This design was run with a modified .lib file in place of the original IHP SG13G2 PDK's. Gate delays, capacitances and power were changed (see the excerpt below), so these are not the results of the original IHP SG13G2. The PDK's .lef, .gds and wire RC files are unchanged.

<file path="src/rtl/pipeline_control.sv">
// Control unit: decodes D, carries control fields through E and W, resolves branches, sequences the BNN path.
// Latency: decode is combinational; fields reach E one cycle later and W two cycles later (BNN ops: BNN_LATENCY+1).
// Backpressure: a BNN op stalls F/D for BNN_LATENCY-1 cycles while E holds; a taken branch flushes D and bubbles E.
// Optional feature macro: PIPE_PERF_CNT_EN (retired-instruction counter; RetiredCount reads 0 when undefined).
module pipeline_control #(
   parameter int BNN_LATENCY = 2
) (
   input  logic        clk,
   input  logic        reset,
   input  logic [31:0] InstrD,
   input  logic        zero,
   output logic [1:0]  ImmFormatD,
   output logic        RegWE_E,
   output logic        RegWE_W,
   output logic        OpBSrcE,
   output logic        ExPathE,
   output logic [2:0]  ALUFuncE,
   output logic        PCSrcE,
   output logic        StallFD,
   output logic        FlushD,
   output logic        IllegalD,
   output logic [31:0] RetiredCount
);

   localparam logic [6:0] OPC_OP     = 7'b0110011;
   localparam logic [6:0] OPC_OPIMM  = 7'b0010011;
   localparam logic [6:0] OPC_LOAD   = 7'b0000011;
   localparam logic [6:0] OPC_STORE  = 7'b0100011;
   localparam logic [6:0] OPC_BRANCH = 7'b1100011;
   localparam logic [6:0] OPC_JALR   = 7'b1100111;
   localparam logic [6:0] OPC_LUI    = 7'b0110111;
   localparam logic [6:0] OPC_AUIPC  = 7'b0010111;
   localparam logic [6:0] OPC_CUST0  = 7'b0001011;

   localparam logic [2:0] ALU_ADD = 3'b000;
   localparam logic [2:0] ALU_SUB = 3'b001;

   // valid marks a real (non-bubble) instruction; brInv is funct3[0] (BNE inverts the zero test)
   typedef struct packed {
      logic       valid;
      logic       regWE;
      logic       opBSrc;
      logic       exPath;
      logic       branch;
      logic       brInv;
      logic [2:0] aluFunc;
   } ctrl_t;

   typedef enum logic {IDLE, BUSY} bnnState_t;

   // {unsupported, aluFunc} for the register/immediate ALU funct3 field
   function automatic logic [3:0] mapF3(input logic [2:0] f3);
      case (f3)
         3'b000:  mapF3 = {1'b0, 3'b000};
         3'b001:  mapF3 = {1'b0, 3'b110};
         3'b010:  mapF3 = {1'b0, 3'b101};
         3'b100:  mapF3 = {1'b0, 3'b100};
         3'b101:  mapF3 = {1'b0, 3'b111};
         3'b110:  mapF3 = {1'b0, 3'b011};
         3'b111:  mapF3 = {1'b0, 3'b010};
         default: mapF3 = {1'b1, 3'b000};
      endcase
   endfunction

   logic [6:0] opcode;
   logic [2:0] funct3;
   logic [6:0] funct7;
   logic [3:0] f3Map;
   ctrl_t      ctrlD;
   ctrl_t      ctrlE;
   logic       validW;
   bnnState_t  state, stateNext;
   logic [3:0] cnt, cntNext;
   logic       unusedInstrBits;

   assign opcode = InstrD[6:0];
   assign funct3 = InstrD[14:12];
   assign funct7 = InstrD[31:25];
   assign f3Map  = mapF3(funct3);
   // register specifiers and immediates are datapath concerns, not control
   assign unusedInstrBits = ^{InstrD[24:15], InstrD[11:7]};

   // Decode of the D-stage instruction; unsupported encodings become a NOP with IllegalD set
   always_comb begin
      ctrlD      = '0;
      ImmFormatD = 2'b00;
      IllegalD   = 1'b0;
      case (opcode)
         OPC_OP: begin
            if (f3Map[3] || !(funct7 == 7'b0000000 || funct7 == 7'b0100000) ||
                (funct7[5] && funct3 != 3'b000)) begin
               IllegalD = 1'b1;
            end else begin
               ctrlD.valid   = 1'b1;
               ctrlD.regWE   = 1'b1;
               ctrlD.aluFunc = funct7[5] ? ALU_SUB : f3Map[2:0];
            end
         end
         OPC_OPIMM: begin
            // only the shift-right encoding looks at funct7 (arithmetic shift is unsupported)
            if (f3Map[3] || (funct3 == 3'b101 && funct7[5])) begin
               IllegalD = 1'b1;
            end else begin
               ctrlD.valid   = 1'b1;
               ctrlD.regWE   = 1'b1;
               ctrlD.opBSrc  = 1'b1;
               ctrlD.aluFunc = f3Map[2:0];
            end
         end
         OPC_LOAD, OPC_JALR: begin
            ctrlD.valid  = 1'b1;
            ctrlD.regWE  = 1'b1;
            ctrlD.opBSrc = 1'b1;
         end
         OPC_STORE: begin
            ImmFormatD   = 2'b01;
            ctrlD.valid  = 1'b1;
            ctrlD.opBSrc = 1'b1;
         end
         OPC_BRANCH: begin
            if (funct3[2:1] != 2'b00) begin
               IllegalD = 1'b1;
            end else begin
               ImmFormatD    = 2'b10;
               ctrlD.valid   = 1'b1;
               ctrlD.branch  = 1'b1;
               ctrlD.brInv   = funct3[0];
               ctrlD.aluFunc = ALU_SUB;
            end
         end
         OPC_LUI, OPC_AUIPC: begin
            ImmFormatD   = 2'b11;
            ctrlD.valid  = 1'b1;
            ctrlD.regWE  = 1'b1;
            ctrlD.opBSrc = 1'b1;
         end
         OPC_CUST0: begin
            ctrlD.valid   = 1'b1;
            ctrlD.regWE   = 1'b1;
            ctrlD.exPath  = 1'b1;
            ctrlD.aluFunc = ALU_ADD;
         end
         default: IllegalD = 1'b1;
      endcase
   end

   assign PCSrcE = ctrlE.branch & (zero ^ ctrlE.brInv);
   assign FlushD = PCSrcE;

   // D->E register: a taken branch inserts a bubble, a BNN stall holds the current op
   always_ff @(posedge clk) begin
      if (reset)
         ctrlE <= '0;
      else if (PCSrcE)
         ctrlE <= '0;
      else if (!StallFD)
         ctrlE <= ctrlD;
   end

   // E->W register: nothing retires while the BNN result is still pending
   always_ff @(posedge clk) begin
      if (reset) begin
         RegWE_W <= 1'b0;
         validW  <= 1'b0;
      end else if (StallFD) begin
         RegWE_W <= 1'b0;
         validW  <= 1'b0;
      end else begin
         RegWE_W <= ctrlE.regWE;
         validW  <= ctrlE.valid;
      end
   end

   // BNN sequencer state register
   always_ff @(posedge clk) begin
      if (reset) begin
         state <= IDLE;
         cnt   <= 4'd0;
      end else begin
         state <= stateNext;
         cnt   <= cntNext;
      end
   end

   // BNN sequencer: the op's first E cycle (IDLE) and every BUSY cycle but the last stall the front end,
   // so the op occupies E for exactly BNN_LATENCY cycles and retires on the BUSY exit edge
   always_comb begin
      stateNext = state;
      cntNext   = cnt;
      StallFD   = 1'b0;
      case (state)
         IDLE: begin
            if (ctrlE.exPath && (BNN_LATENCY > 1)) begin
               StallFD   = 1'b1;
               stateNext = BUSY;
               cntNext   = 4'(BNN_LATENCY - 1);
            end
         end
         BUSY: begin
            cntNext = cnt - 4'd1;
            if (cnt == 4'd1)
               stateNext = IDLE;
            else
               StallFD = 1'b1;
         end
         default: begin
            stateNext = IDLE;
            cntNext   = 4'd0;
         end
      endcase
   end

   assign RegWE_E  = ctrlE.regWE;
   assign OpBSrcE  = ctrlE.opBSrc;
   assign ExPathE  = ctrlE.exPath;
   assign ALUFuncE = ctrlE.aluFunc;

`ifdef PIPE_PERF_CNT_EN
   logic [31:0] retiredCnt;

   // Count every real instruction leaving W, wrapping at 2^32
   always_ff @(posedge clk) begin
      if (reset)
         retiredCnt <= 32'd0;
      else if (validW)
         retiredCnt <= retiredCnt + 32'd1;
   end

   assign RetiredCount = retiredCnt;
`else
   logic unusedValidW;
   assign unusedValidW = validW;
   assign RetiredCount = 32'd0;
`endif

endmodule

</file>
<file path="config.mk">
export PLATFORM = ihp-sg13g2
export DESIGN_NAME = pipeline_control
export DESIGN_NICKNAME = d
export VERILOG_FILES = /design/src/rtl/pipeline_control.sv
export SDC_FILE = /design/constraint.sdc
export NUM_CORES = 1
export LEC_CHECK = 0
export ABC_AREA = 1
export BUFFER_PORTS_ARGS = -buffer_cell sg13g2_buf_2
export CAP_MARGIN = 10
export CORE_MARGIN = 24
export CORE_UTILIZATION = 37
export CTS_BUF_LIST = sg13g2_buf_2
export DETAILED_ROUTE_END_ITERATION = 6
export LIB_FILES = /design/modified/sg13g2_stdcell_typ_1p20V_25C.lib
export PLACE_DENSITY = 0.8
export SYNTH_ARGS = -nofsm -noshare
export SYNTH_HDL_FRONTEND = slang
export SYNTH_SLANG_ARGS = --single-unit
</file>
<file path="constraint.sdc">
create_clock -name clk -period 1 [get_ports clk]
set_input_delay 0.2 -clock clk [delete_from_list [all_inputs] [get_ports clk]]
set_output_delay 0.2 -clock clk [all_outputs]
set_load 0.01 [all_outputs]
</file>
<file path="ihp-sg13g2_excerpts/config.mk">
# Some lines of ihp-sg13g2/config.mk
# The design's config.mk overrides what is set with ?=.
export DONT_USE_CELLS += \
sg13g2_lgcp_1 \
sg13g2_sighold \
sg13g2_slgcp_1 \
sg13g2_dfrbp_2
export CORE_MARGIN ?= 17.5
export PLACE_DENSITY ?= 0.65
export MIN_ROUTING_LAYER    ?= Metal2
export MAX_ROUTING_LAYER    ?= Metal5
</file>
<file path="ihp-sg13g2_excerpts/tech.lef">
# Some lines of ihp-sg13g2/lef/sg13g2_tech.lef
LAYER Metal1
  TYPE ROUTING ;
  DIRECTION HORIZONTAL ;
  PITCH 0.42 ;
  WIDTH 0.16 ;
END Metal1
LAYER Metal2
  TYPE ROUTING ;
  DIRECTION VERTICAL ;
  PITCH 0.48 ;
  WIDTH 0.20 ;
END Metal2
LAYER Metal3
  TYPE ROUTING ;
  DIRECTION HORIZONTAL ;
  PITCH 0.42 ;
  WIDTH 0.20 ;
END Metal3
LAYER Metal4
  TYPE ROUTING ;
  DIRECTION VERTICAL ;
  PITCH 0.48 ;
  WIDTH 0.20 ;
END Metal4
LAYER Metal5
  TYPE ROUTING ;
  DIRECTION HORIZONTAL ;
  PITCH 0.42 ;
  WIDTH 0.20 ;
END Metal5
# Some lines of ihp-sg13g2/lef/sg13g2_stdcell.lef
SITE CoreSite
  CLASS CORE ;
  SIZE 0.48 BY 3.78 ;
END CoreSite
</file>
<file path="ihp-sg13g2_excerpts/setRC.tcl">
# Some lines of ihp-sg13g2/setRC.tcl
# Resistance in kohm and capacitance in pF, per um of wire. Final timing uses extracted values instead.
set_layer_rc -layer Metal2 -resistance 2.53519E-03 -capacitance 1.69121E-04
set_layer_rc -layer Metal3 -resistance 1.54329E-03 -capacitance 1.82832E-04
set_layer_rc -layer Metal4 -resistance 6.31424E-04 -capacitance 1.66454E-04
set_layer_rc -layer Metal5 -resistance 6.84051E-04 -capacitance 8.57431E-05
set_wire_rc -signal -resistance 2.07259E-03 -capacitance 1.73072E-04
set_wire_rc -clock -resistance 2.48603E-03 -capacitance 1.44812E-04
</file>
<file path="ihp-sg13g2_excerpts/modified/cells.lib">
/* Modified .lib (not the original IHP SG13G2 values) */
/* An excerpt, not the whole library; the values are the modified ones that the flow read. It holds,
   for a selection of cell families, the type with the most instances after synthesis. It also
   covers part of the worst setup path after synthesis. Delay tables are given for some arcs of that
   path, cut to the rows and columns near its slews and loads. The other tables are samples, cut to
   their first index points. Other cells, attributes and tables are omitted. */
/* /design/modified/sg13g2_stdcell_typ_1p20V_25C.lib (modified) */
library (sg13g2_stdcell_typ_1p20V_25C) {
  delay_model : table_lookup;
  capacitive_load_unit (1,pf);
  leakage_power_unit : "1pW";
  time_unit : "1ns";
  voltage_unit : "1V";
  nom_voltage : 1.2;
  power_lut_template (POWER_7x7ds1) {
    variable_1 : input_transition_time;
    variable_2 : total_output_net_capacitance;
  }
  lu_table_template (TIMING_DELAY_7x7ds1) {
    variable_1 : input_net_transition;
    variable_2 : total_output_net_capacitance;
  }
  power_lut_template (passive_POWER_7x1ds1) {
    variable_1 : input_transition_time;
  }
  cell (sg13g2_a21oi_1) {
    area : 9.072;
    cell_leakage_power : 179.729;
    pin (Y) {
      direction : "output";
      function : "!((A1*A2)+B1)";
      timing () {
        related_pin : "A1";
        timing_sense : negative_unate;
        timing_type : combinational;
        cell_rise (TIMING_DELAY_7x7ds1) {
          index_1 ("0.0186, 0.0966");
          index_2 ("0.001, 0.0234");
          values ( \
            "0.0300225, 0.11437", \
            "0.0464946, 0.135144" \
          );
        }
      }
    }
    pin (A1) {
      direction : "input";
      capacitance : 0.00247141;
      rise_capacitance : 0.00244845;
      fall_capacitance : 0.00249437;
    }
    pin (A2) {
      direction : "input";
      capacitance : 0.00250058;
      rise_capacitance : 0.00253857;
      fall_capacitance : 0.00246259;
    }
    pin (B1) {
      direction : "input";
      capacitance : 0.0023602;
      rise_capacitance : 0.00241802;
      fall_capacitance : 0.00230239;
    }
  }
  cell (sg13g2_and3_1) {
    area : 12.7008;
    cell_leakage_power : 275.725;
    pin (X) {
      direction : "output";
      function : "(A*B*C)";
      timing () {
        related_pin : "A";
        timing_sense : positive_unate;
        timing_type : combinational;
        cell_rise (TIMING_DELAY_7x7ds1) {
          index_1 ("0.0186, 0.0966, 0.174");
          index_2 ("0.001, 0.0234");
          values ( \
            "0.0665263, 0.122476", \
            "0.090058, 0.146385", \
            "0.107188, 0.164651" \
          );
        }
      }
    }
    pin (A) {
      direction : "input";
      capacitance : 0.00218072;
      rise_capacitance : 0.0021746;
      fall_capacitance : 0.00218683;
    }
    pin (B) {
      direction : "input";
      capacitance : 0.00216239;
      rise_capacitance : 0.00219862;
      fall_capacitance : 0.00212617;
    }
    pin (C) {
      direction : "input";
      capacitance : 0.00216933;
      rise_capacitance : 0.00221588;
      fall_capacitance : 0.00212278;
    }
  }
  cell (sg13g2_buf_1) {
    area : 7.2576;
    cell_leakage_power : 251.523;
    pin (X) {
      direction : "output";
      function : "A";
      timing () {
        related_pin : "A";
        timing_sense : positive_unate;
        timing_type : combinational;
        cell_rise (TIMING_DELAY_7x7ds1) {
          index_1 ("0.0186, 0.0966");
          index_2 ("0.001, 0.0234, 0.039");
          values ( \
            "0.0447308, 0.103784, 0.143002", \
            "0.0746769, 0.134305, 0.173588" \
          );
        }
      }
      internal_power () {
        related_pin : "A";
        rise_power (POWER_7x7ds1) {
          index_1 ("0.0186, 0.0966, 0.174");
          index_2 ("0.001, 0.0234, 0.039");
          values ( \
            "0.00514298, 0.00551198, 0.0055025", \
            "0.00489874, 0.0052012, 0.00527032", \
            "0.00493294, 0.00515481, 0.00516257" \
          );
        }
      }
    }
    pin (A) {
      direction : "input";
      capacitance : 0.00269343;
      rise_capacitance : 0.00272835;
      fall_capacitance : 0.00265852;
    }
  }
  cell (sg13g2_dfrbpq_1) {
    area : 48.9888;
    cell_leakage_power : 908.718;
    pin (Q) {
      direction : "output";
      function : "IQ";
      timing () {
        related_pin : "CLK";
        timing_sense : non_unate;
        timing_type : rising_edge;
        cell_rise (TIMING_DELAY_7x7ds1) {
          index_1 ("0.0186, 0.0966");
          index_2 ("0.001, 0.0234, 0.039");
          values ( \
            "0.115671, 0.163951, 0.196005", \
            "0.143473, 0.192179, 0.224319" \
          );
        }
      }
    }
    pin (CLK) {
      direction : "input";
      capacitance : 0.00238192;
      rise_capacitance : 0.00255364;
      fall_capacitance : 0.00218159;
      internal_power () {
        rise_power (passive_POWER_7x1ds1) {
          index_1 ("0.0186, 0.0966");
          values ( \
            "0.0131457, 0.012686" \
          );
        }
      }
    }
    pin (D) {
      direction : "input";
      capacitance : 0.00122087;
      rise_capacitance : 0.0012122;
      fall_capacitance : 0.00122956;
    }
    pin (RESET_B) {
      direction : "input";
      capacitance : 0.00437453;
      rise_capacitance : 0.00438307;
      fall_capacitance : 0.00436741;
    }
    ff (IQ,IQN) {
      clear : "RESET_B'";
      clocked_on : "CLK";
      next_state : "D";
    }
  }
  cell (sg13g2_inv_1) {
    area : 5.4432;
    cell_leakage_power : 167.589;
    pin (Y) {
      direction : "output";
      function : "!(A)";
      timing () {
        related_pin : "A";
        timing_sense : negative_unate;
        timing_type : combinational;
        cell_fall (TIMING_DELAY_7x7ds1) {
          index_1 ("0.0966, 0.174");
          index_2 ("0.001, 0.0234");
          values ( \
            "0.0285726, 0.084852", \
            "0.0362929, 0.109364" \
          );
        }
      }
    }
    pin (A) {
      direction : "input";
      capacitance : 0.00344094;
      rise_capacitance : 0.00350304;
      fall_capacitance : 0.00337885;
    }
  }
  cell (sg13g2_nand2_1) {
    area : 7.2576;
    cell_leakage_power : 129.181;
    pin (Y) {
      direction : "output";
      function : "!(A*B)";
    }
    pin (A) {
      direction : "input";
      capacitance : 0.0034054;
      rise_capacitance : 0.00345462;
      fall_capacitance : 0.00335618;
    }
    pin (B) {
      direction : "input";
      capacitance : 0.00351418;
      rise_capacitance : 0.00365332;
      fall_capacitance : 0.00337504;
    }
  }
  cell (sg13g2_nand2_2) {
    area : 10.8864;
    pin (Y) {
      direction : "output";
      function : "!(A*B)";
      timing () {
        related_pin : "B";
        timing_sense : negative_unate;
        timing_type : combinational;
        cell_fall (TIMING_DELAY_7x7ds1) {
          index_1 ("0.0186, 0.0966, 0.174");
          index_2 ("0.001, 0.0468");
          values ( \
            "0.0288442, 0.114539", \
            "0.0493257, 0.146332", \
            "0.0608246, 0.173465" \
          );
        }
      }
    }
    pin (A) {
      direction : "input";
      capacitance : 0.00659811;
      rise_capacitance : 0.00670738;
      fall_capacitance : 0.00648886;
    }
    pin (B) {
      direction : "input";
      capacitance : 0.00674149;
      rise_capacitance : 0.00702373;
      fall_capacitance : 0.00645926;
    }
  }
  cell (sg13g2_nand2b_1) {
    area : 9.072;
    pin (Y) {
      direction : "output";
      function : "!(!A_N*B)";
      timing () {
        related_pin : "A_N";
        timing_sense : positive_unate;
        timing_type : combinational;
        cell_rise (TIMING_DELAY_7x7ds1) {
          index_1 ("0.0186, 0.0966");
          index_2 ("0.001, 0.0234, 0.039");
          values ( \
            "0.0447973, 0.101104, 0.138532", \
            "0.0734793, 0.130277, 0.167866" \
          );
        }
      }
    }
    pin (A_N) {
      direction : "input";
      capacitance : 0.00264577;
      rise_capacitance : 0.00268108;
      fall_capacitance : 0.00261047;
    }
    pin (B) {
      direction : "input";
      capacitance : 0.00356994;
      rise_capacitance : 0.00370958;
      fall_capacitance : 0.00343031;
    }
  }
  cell (sg13g2_nor2_1) {
    area : 7.2576;
    cell_leakage_power : 201.504;
    pin (Y) {
      direction : "output";
      function : "!(A+B)";
      internal_power () {
        related_pin : "B";
        rise_power (POWER_7x7ds1) {
          index_1 ("0.0186, 0.0966, 0.174");
          index_2 ("0.001, 0.0234, 0.039");
          values ( \
            "0.00330643, 0.00392486, 0.00392857", \
            "0.00318295, 0.00354993, 0.00360251", \
            "0.00341104, 0.00351719, 0.00354537" \
          );
        }
      }
    }
    pin (A) {
      direction : "input";
      capacitance : 0.00322312;
      rise_capacitance : 0.00319291;
      fall_capacitance : 0.00325333;
    }
    pin (B) {
      direction : "input";
      capacitance : 0.0030942;
      rise_capacitance : 0.00317234;
      fall_capacitance : 0.00301606;
    }
  }
  cell (sg13g2_nor3_2) {
    area : 16.3296;
    pin (Y) {
      direction : "output";
      function : "!(A+B+C)";
      timing () {
        related_pin : "C";
        timing_sense : negative_unate;
        timing_type : combinational;
        cell_rise (TIMING_DELAY_7x7ds1) {
          index_1 ("0.0186, 0.0966");
          index_2 ("0.001, 0.0468, 0.078");
          values ( \
            "0.0319456, 0.174933, 0.269624", \
            "0.0479739, 0.195159, 0.290344" \
          );
        }
      }
    }
    pin (A) {
      direction : "input";
      capacitance : 0.00610527;
      rise_capacitance : 0.00603554;
      fall_capacitance : 0.006175;
    }
    pin (B) {
      direction : "input";
      capacitance : 0.00609691;
      rise_capacitance : 0.00609516;
      fall_capacitance : 0.00609865;
    }
    pin (C) {
      direction : "input";
      capacitance : 0.00590616;
      rise_capacitance : 0.00608774;
      fall_capacitance : 0.00572457;
    }
  }
  cell (sg13g2_nor4_2) {
    area : 21.7728;
    pin (Y) {
      direction : "output";
      function : "!(A+B+C+D)";
      timing () {
        related_pin : "D";
        timing_sense : negative_unate;
        timing_type : combinational;
        cell_rise (TIMING_DELAY_7x7ds1) {
          index_1 ("0.0186, 0.0966, 0.174");
          index_2 ("0.001, 0.0468, 0.078");
          values ( \
            "0.0429635, 0.234541, 0.361991", \
            "0.0597107, 0.252216, 0.38016", \
            "0.0720429, 0.271057, 0.398876" \
          );
        }
      }
    }
    pin (A) {
      direction : "input";
      capacitance : 0.00610441;
      rise_capacitance : 0.00603389;
      fall_capacitance : 0.00617492;
    }
    pin (B) {
      direction : "input";
      capacitance : 0.00606019;
      rise_capacitance : 0.0060418;
      fall_capacitance : 0.00607857;
    }
    pin (C) {
      direction : "input";
      capacitance : 0.00601238;
      rise_capacitance : 0.00604216;
      fall_capacitance : 0.00598261;
    }
    pin (D) {
      direction : "input";
      capacitance : 0.00586601;
      rise_capacitance : 0.0060618;
      fall_capacitance : 0.00567022;
    }
  }
  cell (sg13g2_o21ai_1) {
    area : 9.072;
    cell_leakage_power : 240.616;
    pin (Y) {
      direction : "output";
      function : "!((A1+A2)*B1)";
      timing () {
        related_pin : "A2";
        timing_sense : negative_unate;
        timing_type : combinational;
        cell_fall (TIMING_DELAY_7x7ds1) {
          index_1 ("0.0186, 0.0966");
          index_2 ("0.001, 0.0234, 0.039");
          values ( \
            "0.0271325, 0.0922344, 0.136523", \
            "0.0431703, 0.116431, 0.161292" \
          );
        }
      }
    }
    pin (A1) {
      direction : "input";
      capacitance : 0.00394471;
      rise_capacitance : 0.00405309;
      fall_capacitance : 0.00383634;
    }
    pin (A2) {
      direction : "input";
      capacitance : 0.0039085;
      rise_capacitance : 0.00412722;
      fall_capacitance : 0.00368978;
    }
    pin (B1) {
      direction : "input";
      capacitance : 0.00375527;
      rise_capacitance : 0.00386056;
      fall_capacitance : 0.00364998;
    }
  }
  cell (sg13g2_tiehi) {
    area : 7.2576;
    cell_leakage_power : 155.617;
    pin (L_HI) {
      direction : "output";
      function : "1";
    }
  }
  cell (sg13g2_xnor2_1) {
    area : 14.5152;
    cell_leakage_power : 471.336;
    pin (Y) {
      direction : "output";
      function : "!(A^B)";
      timing () {
        related_pin : "A";
        timing_sense : non_unate;
        timing_type : combinational;
        cell_rise (TIMING_DELAY_7x7ds1) {
          index_1 ("0.0186, 0.0966, 0.174");
          index_2 ("0.001, 0.0234, 0.039");
          values ( \
            "0.0326377, 0.111849, 0.165808", \
            "0.0491627, 0.13115, 0.185327", \
            "0.0594283, 0.14782, 0.202466" \
          );
        }
      }
    }
    pin (A) {
      direction : "input";
      capacitance : 0.00545314;
      rise_capacitance : 0.00548533;
      fall_capacitance : 0.00542094;
    }
    pin (B) {
      direction : "input";
      capacitance : 0.00493566;
      rise_capacitance : 0.00495632;
      fall_capacitance : 0.004915;
    }
  }
}
</file>
The following results are with the modified .lib, not the original.
; ---- Word level (Yosys, flattened, before mapping)
; Cells that the tools add are included.
[totals]
regBits = 14
latch_bits = 0
ramBits = 0
romBits = 0
inputBits = 35
word_cells = 71
memories = 0
[op_classes]
n_addsub = 1
multipliers = 0
div = 0
order_cmp = 0
eq_ne = 18
n_shift = 0
muxes = 23
bitwise = 3
n_reduce_logical = 17
[op_table]
columns = operator, n
row1 = == test 7 x 6 -> 1 bit (second input constant), 4
row2 = one-hot mux 4 bit (7 select lines), 1
row3 = == test 7 x 5 -> 1 bit (second input constant), 2
row4 = == test 7 bit (second input constant), 2
row5 = == test 3 bit (second input constant), 4
row6 = OR reduction 5 bit, 2
row7 = 2-to-1 mux 3 bit, 3
row8 = one-hot mux 3 bit (3 select lines), 1
row9 = one-hot mux 4 bit (2 select lines), 1
row10 = == test 7 x 2 -> 1 bit (second input constant), 1
row11 = == test 7 x 4 -> 1 bit (second input constant), 1
row12 = logical NOT 7 bit, 1
row13 = 2-to-1 mux 1 bit, 7
row14 = 2-to-1 mux 2 bit, 3
row15 = one-hot mux 2 bit (3 select lines), 1
row16 = OR reduction 2 bit, 3
row17 = OR reduction 6 bit, 1
row18 = 2-to-1 mux 5 bit, 1
row19 = == test 4 x 1 -> 1 bit (second input constant), 1
row20 = logical OR 1 bit, 4
row21 = 2-to-1 mux 4 bit, 1
row22 = one-hot mux 1 bit (2 select lines), 2
row23 = one-hot mux 1 bit (4 select lines), 1
row24 = subtractor 4 x 1 -> 4 bit (second input constant), 1
row25 = 12 further kinds, 13

; ---- Depth between registers and ports, before layout
[depth]
depth_word = 7
depth_mapped = 9
mapped_depth_nobuf = 9

; ---- Worst setup path after synthesis
; OpenSTA, ideal clock, no wires.
[synth_timing]
path_type = input to output
from = input port InstrD[0]
to = output port IllegalD
t_arrival_ps = 621
t_required_ps = 800
setup_slack_ps = 179
cell_stages = 6
n_path_buf = 0
path_cell_list = nand2_2 > nor3_2 > inv_1 > nor4_2 > nand2b_1 > o21ai_1
[synth_via]
elab_chain_cells = 3
[synth_rtl]
columns = item, line
row1 = "start, declared", 10  ; input logic [31:0] InstrD,
row2 = == test 7 x 4 -> 1 bit (tied with other cells), 88  ; case (opcode)
row3 = OR reduction 6 bit (no line), n/a
row4 = one-hot mux 1 bit (4 select lines) *, 88
row5 = "end, declared", 21  ; output logic IllegalD,
; Mark *: on every way between the ends. The rest lies on a longest branch, timed or not.

; ---- Worst setup path in the final report
[layout_timing]
from = input port InstrD[1]
to = output port IllegalD
; The elaborated chain is that of the path after synthesis.

; ---- Cells and area after synthesis, for the excerpt's cell types
[synth_cell_usage]
columns = cell_type, n, total_area_um2
row1 = buf_1, 36, 261.3
row2 = inv_1, 27, 147.0
row3 = nor2_1, 24, 174.2
row4 = a21oi_1, 19, 172.4
row5 = dfrbpq_1, 14, 685.8
row6 = nand2_1, 11, 79.8
row7 = o21ai_1, 6, 54.4
row8 = nor3_2, 2, 32.7
row9 = xnor2_1, 2, 29.0
row10 = nand2_2, 2, 21.8
row11 = nor4_2, 1, 21.8
row12 = and3_1, 1, 12.7
row13 = nand2b_1, 1, 9.1
row14 = tiehi, 1, 7.3
row15 = other types (11), 30, 301.2
row16 = all cells, 177, 2010.3

; ---- Cell delays on the worst setup path before layout
; OpenSTA, ideal clock, no wires.
[synth_launch]
path_type = input to output
input_arrival_ns = 0.2000
[synth_arcs]
columns = cell_type, pins, edge_in_out, in_slew_ns, load_cap_pF, cell_delay_ns, out_arrival_ns
row1 = nand2_2, B -> Y, rise -> fall, 0.0000, 0.0117, 0.0434, 0.2434
row2 = nor3_2, C -> Y, fall -> rise, 0.0380, 0.0206, 0.0974, 0.3408
row3 = inv_1, A -> Y, rise -> fall, 0.1131, 0.0125, 0.0610, 0.4018
row4 = nor4_2, D -> Y, fall -> rise, 0.0441, 0.0090, 0.0820, 0.4838
row5 = nand2b_1, A_N -> Y, rise -> rise, 0.0954, 0.0041, 0.0810, 0.5648
row6 = o21ai_1, A2 -> Y, rise -> fall, 0.0323, 0.0100, 0.0567, 0.6215
[synth_path_end]
t_arrival_ns = 0.6215
t_required_ns = 0.8000
setup_slack_ns = 0.1785

The following results are with the modified .lib, not the original.
==> results.yml <==
layout:
  antenna_cells: 0
  final_nets: 266
  final_common_cell: "buf_2"
  syn2layout_area_growth_pct: 25.36
  layout-drive-gt1-share: 0.2227
  n_fill_cell: 317
  final_cells: 229
  layout_common_cells: "buf_2, tielo, inv_1, nor2_1, a21oi_1"
sta:
  fmax_ghz: 1.035
  fin_crit_ns: 0.9666
  rsz0062_at_grt: "true"
  slew-limit-headroom: 0.9215
  fin_skew_ns: 0.004244
  fin_crit_sh: 0.9666
  setup_viol: 0
  drv_slew: 0
  hold_viol_final: 0
  worstMarginPinSlew_ns: 0.1967
  holdWs_ns: 0.1726
  drv_fanout: 0
global_route:
  grt_pass1_wl_mm: 6.480
  use_metal4: 0.0009699
  grt_overflow: 0
  grt_max_degree: 9
  track_usage: 0.04035
  antenna_found_initial: 0
  use_metal3: 0.06597
  use_metal2: 0.09829
  grt_pass1_vias: 1043
  top_usage_layer: "Metal2"
yosys:
  synth_warnings: 1
  synth_cell_types: 25
  syn_area_mm2: 0.002010
  yosysSeqAreaShare: 0.3412
  synth-seq-cells: 14
  syn_inst: 177
  avgSynthCellArea_um2: 11.36
floorplan:
  io-pin-count: 80
  taps: 0
  die_w_um: 121.7
  start_util: 0.4023
  die_area_mm2: 0.01481
  num_rows: 18
  die_y_um: 121.7
  core_area_mm2: 0.004997
setup_path:
  r2r_cells: 6
  critical_path_arrival_ns: 0.77
  end_kind: "primary output"
  rr_startpoint: "state$_SDFF_PP0_"
  required_ns: 0.80
  setup.worst_path.class: "primary input to primary output"
  rrSetupSlack_ns: 0.28
  r2r_end: "ALUFuncE[2]$_SDFFE_PP0N_"
  crit_end: "IllegalD"
  startpoint: "InstrD[1]"
  worstPathMaxFanout: 3
  worst_setup_path_start_kind: "primary input"
drt:
  ant_nets: 0
  vias_per_cell: 4.406
  drtIter0Drc: 59
  first_pass_iters: 4
  avgRoutedWirePerCell_um: 19.67
  num_vias: 1009
  post-route-drc-count: 0
  routed_wl_mm: 4.505
cts:
  cts_sinks: 14
  htree_levels: 1
  path_clk_slew_ns: 0.06
  cts_tree: "built"
  cts_max_path_buffers: 2
  ctsHoldBuffers: 0
  clockRootBuffer: "buf_2"
  clk_latency_ns: 0.16
  cts_made_buffers: 3
place:
  placedCellCount: 221
  port_buffers: 32
  place.gp.congestion: 0.5246
  hpwl_mm: 3.910
pwr:
  power_leakage_nw: 415.2
  power.total_mw: 1.213
  ir_worst_vdd_v: 0.001534
  power_density_mw_per_mm2: 481.5
worst_hold_path:
  hp-class: "primary input to flip-flop"
  hp-start: "reset"
outcome:
  outcome: "finished, final reports clean"
run:
  cap_viol_max_count: 0
critical path: stages:
cell      delay [ns]
buf_16          0.04
nand2_2         0.05
nor3_2          0.09
inv_2           0.04
nor4_2          0.12
nand2b_1        0.09
o21ai_1         0.05
buf_2           0.08
sequential cells by signal (all words and copies together), names as in the netlist:
name	flops
ALUFuncE	3
RegWE_W	1
cnt	4
RegWE_E	1
ExPathE	1
OpBSrcE	1
ctrlE	2
state	1
report_power, final:
part,switching (mW),internal (mW)
clock network,0.0988,0.0542
logic,0.0902,0.0676
registers,0.00143,0.901
stage by stage:
stage / setup WS [ns] / util / cell area, µm² / setup TNS, ns
after floorplan: 0.1785 / - / 2330 / 0
after global routing: -0.04685 / 0.5044 / 2520 / -0.04685
after detailed placement: 0.03279 / 0.4775 / 2386 / 0
final: 0.03337 / 0.5044 / 2520 / 0
after global placement: 0.04059 / 0.4775 / 2386 / 0
after CTS: 0.03009 / 0.4829 / 2413 / 0
cell type report:
cell class                 instances  area (µm²)  area share
clock buffer                       3       27.22     0.01080
inverter                          27       148.8     0.05904
multi-input combinational         97       909.0      0.3607
sequential                        14       685.8      0.2721
tie                               46       333.8      0.1325
timing repair buffer              42       415.5      0.1649
cell usage after synthesis:
cell	instances	area share
nor2_1	24	0.087
a221oi_1	1	0.0072
nor2_2	1	0.0054
nor2b_2	4	0.025
o21ai_1	6	0.027
xnor2_1	2	0.014
nand3_1	4	0.018
nor2b_1	7	0.032
and3_1	1	0.0063
dfrbpq_1	14	0.34
nor3_2	2	0.016
nor4_2	1	0.011
buf_2	1	0.0045
nand2_1	11	0.040
inv_1	27	0.073
nor4_1	1	0.0054
tiehi	1	0.0036
buf_1	36	0.13
nand2_2	2	0.011
nor3_1	8	0.036
a21oi_1	19	0.086
a21oi_2	1	0.0072
tielo	1	0.0036
a22oi_1	1	0.0054
nand2b_1	1	0.0045
what timing repair did:
action,CTS,global route
setup buffers,0,5
setup endpoints to repair,0,1
gates resized for setup,0,8
cells by family after synthesis:
group,share of synthesized area
buffers and inverters,0.2076
other,0.007220
AO/OA/AOI/OAI,0.1327
XOR/XNOR,0.01444
AND/OR/NAND/NOR,0.2969
flip-flops,0.3412
routing by layer:
layer   wire length [µm]  share of wire
Metal3              2037           0.45
Metal2              2446           0.54
Metal5                 0              0
Metal4                21         0.0047
how the worst min path moves through the flow:
stage	end	cells after the start
finish	cnt[0]$_SDFFE_PP0P_	2
global route	cnt[2]$_SDFFE_PP0P_	2
floorplan	ctrlE[4]$_SDFFE_PP0N_	2
detailed placement	RegWE_W$_SDFF_PP0_	2
CTS	cnt[2]$_SDFFE_PP0P_	2
global placement	RegWE_W$_SDFF_PP0_	2
(Power assumes the default switching activity.)
